$ cat src/rtl/reg_file_dumper.sv
// Debug dumper: walks a spare register-file read port and streams each
// (index, data) pair over valid/ready while accumulating a checksum.
module reg_file_dumper #(
    parameter int unsigned NREG    = 32,
    parameter int unsigned AW      = 5,
    parameter int unsigned DW      = 32,
    parameter int unsigned SKIP_X0 = 0
) (
    input  logic          clk,
    input  logic          rst,
    input  logic          start,
    output logic          busy,
    output logic          done,
    output logic [AW-1:0] ra,
    input  logic [DW-1:0] rd,
    output logic          out_valid,
    input  logic          out_ready,
    output logic [AW-1:0] out_idx,
    output logic [DW-1:0] out_data,
    output logic [DW-1:0] checksum
);

    typedef enum logic [1:0] {IDLE, READ, SEND, DONE} state_t;

    localparam logic [AW-1:0] LAST  = AW'(NREG - 1);
    localparam logic [AW-1:0] FIRST = (SKIP_X0 != 0) ? AW'(1) : AW'(0);

    state_t        state_q, state_d;
    logic [AW-1:0] addr_q, addr_d;
    logic          busy_q, busy_d;
    logic          done_q, done_d;
    logic          out_valid_q, out_valid_d;
    logic [AW-1:0] out_idx_q, out_idx_d;
    logic [DW-1:0] out_data_q, out_data_d;
    logic [DW-1:0] checksum_q, checksum_d;

    always_comb begin
        state_d     = state_q;
        addr_d      = addr_q;
        busy_d      = busy_q;
        done_d      = 1'b0;
        out_valid_d = out_valid_q;
        out_idx_d   = out_idx_q;
        out_data_d  = out_data_q;
        checksum_d  = checksum_q;
        case (state_q)
            IDLE: begin
                if (start) begin
                    addr_d     = FIRST;
                    checksum_d = '0;
                    busy_d     = 1'b1;
                    state_d    = READ;
                end
            end
            READ: begin
                out_data_d  = rd;
                out_idx_d   = addr_q;
                checksum_d  = checksum_q + rd;
                out_valid_d = 1'b1;
                state_d     = SEND;
            end
            SEND: begin
                if (out_valid_q && out_ready) begin
                    out_valid_d = 1'b0;
                    // Stop at the last register; the address never wraps.
                    if (addr_q == LAST) begin
                        done_d  = 1'b1;
                        state_d = DONE;
                    end else begin
                        addr_d  = addr_q + 1'b1;
                        state_d = READ;
                    end
                end
            end
            DONE: begin
                busy_d  = 1'b0;
                state_d = IDLE;
            end
            default: state_d = IDLE;
        endcase
    end

    always_ff @(posedge clk) begin
        if (rst) begin
            state_q     <= IDLE;
            addr_q      <= '0;
            busy_q      <= 1'b0;
            done_q      <= 1'b0;
            out_valid_q <= 1'b0;
            out_idx_q   <= '0;
            out_data_q  <= '0;
            checksum_q  <= '0;
        end else begin
            state_q     <= state_d;
            addr_q      <= addr_d;
            busy_q      <= busy_d;
            done_q      <= done_d;
            out_valid_q <= out_valid_d;
            out_idx_q   <= out_idx_d;
            out_data_q  <= out_data_d;
            checksum_q  <= checksum_d;
        end
    end

    assign ra        = addr_q;
    assign busy      = busy_q;
    assign done      = done_q;
    assign out_valid = out_valid_q;
    assign out_idx   = out_idx_q;
    assign out_data  = out_data_q;
    assign checksum  = checksum_q;

endmodule

$ cat config.mk
export PLATFORM = ihp-sg13g2
export DESIGN_NAME = reg_file_dumper
export DESIGN_NICKNAME = d
export VERILOG_FILES = /design/src/rtl/reg_file_dumper.sv
export SDC_FILE = /design/constraint.sdc
export NUM_CORES = 1
export LEC_CHECK = 0
export BUFFER_PORTS_ARGS = -buffer_cell sg13g2_buf_4
export CORE_UTILIZATION = 61
export CTS_CLUSTER_DIAMETER = 120
export DETAILED_ROUTE_END_ITERATION = 8
export GPL_TIMING_DRIVEN = 1
export PLACE_DENSITY_LB_ADDON = 0.1
export SLEW_MARGIN = 15
export SYNTH_ARGS = -nofsm -noshare
export SYNTH_HDL_FRONTEND = slang
export SYNTH_SLANG_ARGS = --single-unit
$ cat constraint.sdc
create_clock -name clk -period 3.2 [get_ports clk]
set_input_delay 0.16 -clock clk [delete_from_list [all_inputs] [get_ports clk]]
set_output_delay 0.16 -clock clk [all_outputs]
set_load 0.02 [all_outputs]
==> results by group, run 1 <==
Synthesis
  – Synth Flop Type: dfrbpq_1
  – Mean Syn Cell Area: 13.93 µm²
  – Area of the mapped netlist: 9277 µm²
  – Cells after Synth: between 600 and 700
  – Synth unique cells: 38
  – Sequential share of the synthesized area: 41.72%
  – Synth Register Bits: 79
  – Synthesis Warnings: 1

Cells and area
  – N_diodes: 0
  – Final Instance Area: 11,810 µm²
  – Multi-input gate area: 4839 µm²
  – Nets: 906
  – Sequential Area: 3870 µm²
  – Share of cells above drive strength 1: 16.23%
  – Fill cell count: 644
  – Layout area overhead: 27.32%

Status
  – Outcome: finished, violations left
  – Failing checks: fanout limit

Timing
  – Post-Route Skew: ~0.0053 ns
  – Fin crit period: 2.312 ns
  – Hold violation count in the final report: 0
  – Setup TNS: 0 ns
  – RSZ-0062 raised after global routing: no
  – Rel. slew slack: 84.91%
  – FMAX: 0.4326 GHz
  – Worst Tran Pin Value: around 0.38 ns
  – Fin crit share: ~72%
  – Setup violations, final: 0
  – Max-fanout violation count: 1
  – Final Slew Violations: 0

Clock network
  – Clock latency on the worst-skew pair: 0.33 ns
  – Hold-fix buffers, CTS: 2
  – Post-CTS Setup Bufs: 0
  – PostCTS Resize Cnt: 0
  – CTS tree: built
  – Deepest clock path buffer count: 2
  – Clock root cell: buf_4
  – Clock Sink Count: 79
  – H-tree depth: 4
  – CTS buffer count: 17
  – Worst-path clk slew: 0.03 ns

Setup path
  – CP startpoint kind: flop
  – CP Cell Sequence: xnor2_1 > nor3_1 > a221oi_1 > nor4_2 > o21ai_1 > a21oi_2 > nor3_1 > nor3_1 > nor3_2 > xor2_1 > or4_2 > nand3_1
  – R2R Path End: checksum[30]
  – Most used cell, CP: nor3_1
  – Worst r2r src: checksum[8]
  – Slowest CP cell: a221oi_1
  – Critical path class: reg -> reg
  – CP arrival: 2.52 ns
  – Worst R2R Path Depth: 12
  – Crit path depth: 12
  – Crit path largest cell delay: 0.34 ns
  – CP delay by family, top: simple AND/OR/NAND/NOR gates
  – CP max FO: 7
  – Worst EP required: between 3 and 4 ns
  – FF-to-FF setup slack: 0.89 ns
  – Setup crit end: checksum[30]
  – CP Capture Type: flop
  – CP Launch Point: checksum[8]
  – CP bufs+invs: 0

Detailed routing
  – Post-route ant nets: 0
  – First-pass iteration count of the detailed router: 4
  – Total wire length: just under 20,000 µm
  – Avg WL per Cell: between 20 and 25 µm
  – Via-to-Cell Ratio: 5.979
  – Iter 0 DRT Violations: 491
  – Drc violations: 0
  – Vias: between 5,000 and 6,000

Placement
  – RePlAce Congestion: 0.5020
  – DPL Wire Length: 15,740 µm
  – Post-placement cell area: around 11,000 µm²
  – IO buf count: 112

Floorplanning
  – DIE WIDTH: 158.3 µm
  – CORE AREA: between 10,000 and 15,000 µm²
  – Cell Rows: 32
  – I/O Pins: between 100 and 150
  – Number of tapcells: 0
  – Die area: approximately 25,000 µm²
  – Die Y: 158.3 µm
  – Starting density of the core: 62.41%

GRT
  – Initial antenna violation count: 0
  – First-pass GRT wire length: roughly 32,000 µm
  – Largest net degree at the start of global routing: 17
  – GR Layer Usage Metal4: 0.2566%
  – GRT Resource Usage Total: 11.00%
  – Busiest layer in global routing: Metal2
  – Metal3 GRT Util: 15.49%
  – Grt Metal2 use: 29.92%
  – Global route total overflow: 0
  – Vias in the first global route: 5,069

Job
  – Max Cap Viol: 0

Power
  – Max IR drop VDD: between 5000 and 6000 µV
  – Power per cell area: 202.2 nW/µm²
  – Pleak: 268.4 nW

Worst hold path
  – Hold Crit Class: in -> reg
==> synthesized netlist by cell type, types with 4 or more instances <==
cell type,instances,area (µm²)
a21o_1,16,203.2
a21oi_1,75,680.4
a221oi_1,9,130.6
a22oi_1,18,195.3
and2_1,14,127.0
buf_1,40,290.3
buf_2,6,54.43
buf_4,5,72.58
dfrbpq_1,79,3870
inv_1,22,119.8
nand2_1,112,812.9
nand2b_1,11,99.79
nand3_1,19,172.4
nand3b_1,9,114.3
nand4_1,4,43.55
nor2_1,69,500.8
nor3_1,27,244.9
nor4_1,4,43.55
o21ai_1,55,499.0
or2_1,6,54.43
or3_1,4,50.80
xnor2_1,19,275.8
xor2_1,19,275.8
==> metrics by stage <==
| step | worst slack, ns | utilization (%) | cells | hold slack, ns | total power, mW |
|---|---|---|---|---|---|
| final | 0.8882 | 79.47 | 869 | 0.01734 | 2.389 |
| after global placement | 1.088 | 76.25 | 846 | 0.2886 | 1.745 |
| after CTS | 0.8817 | 79.14 | 866 | 0.001825 | 2.396 |
| after floorplan | 1.249 | - | 744 | 0.2465 | 1.629 |
| after detailed placement | 0.9012 | 76.25 | 846 | 0.2943 | 1.759 |
| after global routing | 0.6690 | 79.47 | 869 | 0.003868 | 2.481 |
==> registers in the layout (all words and copies together), names as in the netlist <==
| name | cells |
|---|---|
| checksum | 32 |
| out_data | 32 |
| out_idx | 5 |
| ra | 5 |
| state_q | 2 |
| busy | 1 |
| done | 1 |
| out_valid | 1 |
==> worst register-to-register path, stage by stage (launching register included) <==
cell	delay (ns)
dfrbpq_1	0.26
xnor2_1	0.13
nor3_1	0.07
a221oi_1	0.34
nor4_2	0.15
o21ai_1	0.22
a21oi_2	0.13
nor3_1	0.23
nor3_1	0.11
nor3_2	0.16
xor2_1	0.13
or4_2	0.22
nand3_1	0.04
==> area by class of cell <==
type | instances | area share (%)
clock buffers | 17 | 3.318
inverters | 22 | 1.014
clock inverters | 1 | 0.04608
repair buffers | 159 | 17.04
multi-input cells | 512 | 40.97
flip-flops and latches | 79 | 32.77
tie cells | 79 | 4.854
==> worst min-delay path by stage <==
stage	to	slack, ns	cells after the start	start
after global routing	out_data[10]	0.004	3	rd[10]
final	out_data[16]	0.02	3	rd[16]
after detailed placement	out_data[17]	0.29	2	out_data[17]
after floorplan	out_valid	0.25	1	out_ready
after global placement	out_data[11]	0.29	2	out_data[11]
after CTS	out_data[27]	0.002	3	rd[27]
==> report_power, final <==
group / internal (mW) / switching [mW] / total, mW
Clock: 0.377 / 0.257 / 0.634
Sequential: 1.39 / 0.0283 / 1.42
Combinational: 0.139 / 0.195 / 0.334
==> cell usage in the layout (no fill, tap or decap), drive strengths merged, types with 4 or more instances in the layout <==
cell         count
o21ai           55
nor3            29
nand3b           9
inv             23
nand3           19
a221oi           9
or2              7
nand4            4
tiehi           79
a22oi           18
buf            171
xnor2           19
a21oi           78
dlygate4sd3      5
nand2          113
nand2b          11
nor2            70
a21o            16
dfrbpq          79
or3              4
nor4             5
and2            14
xor2            19
==> routing by layer <==
layer	part of all wire, %	wire length (µm)
Metal2	54	10720
Metal3	41	8020
Metal4	4.9	974
Metal5	0	0
==> logic make-up after synthesis <==
kind of cell,count (synthesis),share of synthesized area [%]
AOI/OAI and AO/OA,176,18.89
xor gates and xnor gates,38,5.946
buffers and inverters,74,6.044
DFF,79,41.72
muxes,3,0.6063
other,1,0.07824
and+or+nand+nor,295,26.72
Power figures use the tool's default switching activity.
==> inputs of run 2 (changes only) <==
- CORE_UTILIZATION: 61 -> 57
- clock period: 3.2 -> 2.35 ns (I/O delays scaled with it)
==> run 2 against run 1 <==
Compared with the run above: the flow still finishes with violations (fanout limit); final cell count grew 4.3%; cell area grew 4.5%; sequential cell count is the same; utilization shrank 1.7 points; routed wire length grew 3.0%; total power grew 38%; maximum frequency grew 7.8%; global-route usage shrank 0.40 points; critical path depth grew 1; sequential power grew 36%; critical path type unchanged; highest routed layer unchanged.
==> results by group, run 2 (synthesis results as in run 1) <==
Detailed routing
  – Drc violations: 0
  – First-pass iteration count of the detailed router: 5
  – Avg WL per Cell: 22.41 µm
  – Vias: 5,231
  – Post-route ant nets: 0
  – Via-to-Cell Ratio: 5.774
  – Total wire length: 20,310 µm
  – Iter 0 DRT Violations: 335

Power
  – Power per cell area: between 200 and 300 nW/µm²
  – Pleak: 309.9 nW
  – Overall Power: ~3.3 mW
  – Max IR drop VDD: between 3000 and 4000 µV

Floorplanning
  – Starting density of the core: 58.47%
  – Cell Rows: 33
  – Die area: 26,430 µm²
  – Number of tapcells: 0
  – I/O Pins: between 100 and 150
  – DIE WIDTH: 162.6 µm
  – Die Y: 162.6 µm
  – CORE AREA: 15,870 µm²

Setup path
  – Crit path largest cell delay: between 0.2 and 0.3 ns
  – CP delay by family, top: compound AO/OA/AOI/OAI gates
  – CP startpoint kind: flop
  – Worst EP required: 2.56 ns
  – CP Capture Type: flop
  – CP bufs+invs: 1
  – Most used cell, CP: o21ai_1
  – Critical path class: reg -> reg
  – Slowest CP cell: dfrbpq_1
  – CP Cell Sequence: a22oi_1 > o21ai_1 > a221oi_1 > o21ai_1 > o21ai_1 > buf_2 > a21oi_2 > nor3_1 > nor3_1 > nor3_2 > xor2_1 > or4_2 > nand3_1
  – CP arrival: 2.35 ns
  – CP max FO: 7

Clock network
  – PostCTS Resize Cnt: 0
  – Clock root cell: buf_4
  – CTS buffer count: 17
  – H-tree depth: 4
  – Clock latency on the worst-skew pair: 0.33 ns
  – Clock Sink Count: between 70 and 80
  – Worst-path clk slew: approximately 0.030 ns
  – Deepest clock path buffer count: 2
  – CTS tree: built

Cells and area
  – Most frequent cells in the layout: buf_4, nand2_1, dfrbpq_1, tiehi, a21oi_1
  – Nets: approximately 940
  – Layout area overhead: 33.09%
  – N_diodes: 0
  – Share of cells above drive strength 1: 15.78%
  – Commonest non-fill, non-tap cell in the layout: buf_4

Timing
  – Setup TNS: 0 ns
  – RSZ-0062 raised after global routing: no
  – Final Slew Violations: 0
  – Hold violation count in the final report: 0
  – Hold_ws: ~0.067 ns
  – FMAX: 0.4664 GHz
  – Worst Tran Pin Value: 0.4603 ns
  – Slack of the critical path: 0.2061 ns
  – Rel. slew slack: around 82%
  – Fin crit period: 2.144 ns
  – Setup violations, final: 0
  – Fin crit share: approximately nine tenths
  – Post-Route Skew: between 0.003 and 0.004 ns
  – Max-fanout violation count: 1

Placement
  – Place WS: 0.2154 ns
  – IO buf count: 112
  – DPL Wire Length: 15,780 µm
  – RePlAce Congestion: 0.5072

GRT
  – Vias in the first global route: 5,148
  – Largest net degree at the start of global routing: 17
  – Initial antenna violation count: 0
  – GRT Resource Usage Total: around a tenth
  – First-pass GRT wire length: 32,630 µm
  – Global route total overflow: 0

Status
  – Failing checks: fanout limit
  – Outcome: finished, violations left

Worst hold path
  – Hold Crit Class: in -> reg

Job
  – Max Cap Viol: 0
run 2: cell types whose count changed in the layout (fill, tap and decap cells not counted):
cell / delta
buf_1: +6
dlygate4sd3_1: +29
buf_2: +2
run 2: layer usage:
layer / global-route usage, % / routed length [µm] / share of wire [%] / up-vias
Metal5: 0 / 0 / 0 / -
Metal2: 28.34 / 11000 / 54 / 2316
Metal3: 15.19 / 8239 / 41 / 193
Metal4: 0.4337 / 1071 / 5.3 / 0
Metal1: - / - / - / 2722
run 2: worst paths after layout:
check               startpoint           end  slack (ns)  cells past startpoint
setup / recovery  checksum[15]  checksum[30]        0.21                     13
hold / removal           start          busy        0.07                      5
setup reg to reg  checksum[15]  checksum[30]        0.21                     13
hold reg to reg   out_data[22]  out_data[22]        0.30                      2
run 2: area by class of cell:
type | count | area [µm²]
multi-input combinational | 512 | 4839
sequential | 79 | 3870
fill | 684 | 3520
timing repair buffer | 196 | 2547
tie | 79 | 573.4
clock buffer | 17 | 391.9
inverter | 22 | 119.8
clock inverter | 1 | 5.443
run 2: worst reg2reg max path, stage by stage, from the launching register on:
cell and delay, ns:
dfrbpq_1 0.25, a22oi_1 0.16, o21ai_1 0.15, a221oi_1 0.21, o21ai_1 0.08, o21ai_1 0.11
buf_2 0.12, a21oi_2 0.08, nor3_1 0.21, nor3_1 0.11, nor3_2 0.16, xor2_1 0.12
or4_2 0.22, nand3_1 0.04
run 2: stage by stage:
stage               instances  util [%]  cell area [µm²]
floorplan                 744         -             9843
global placement          851     71.65            11370
detailed placement        851     71.65            11370
CTS                       903     77.66            12320
global route              906     77.82            12350
finish                    906     77.82            12350
run 2: timing repair:
action	CTS	global route
hold endpoints to repair	34	0
setup buffers	0	3
hold buffers	34	0
endpoints found under the setup margin	0	2
run 2: power breakdown:
group | switching [mW] | total (mW) | internal, mW
clock | 0.352 | 0.865 | 0.514
sequential | 0.0373 | 1.93 | 1.89
combinational | 0.271 | 0.488 | 0.217
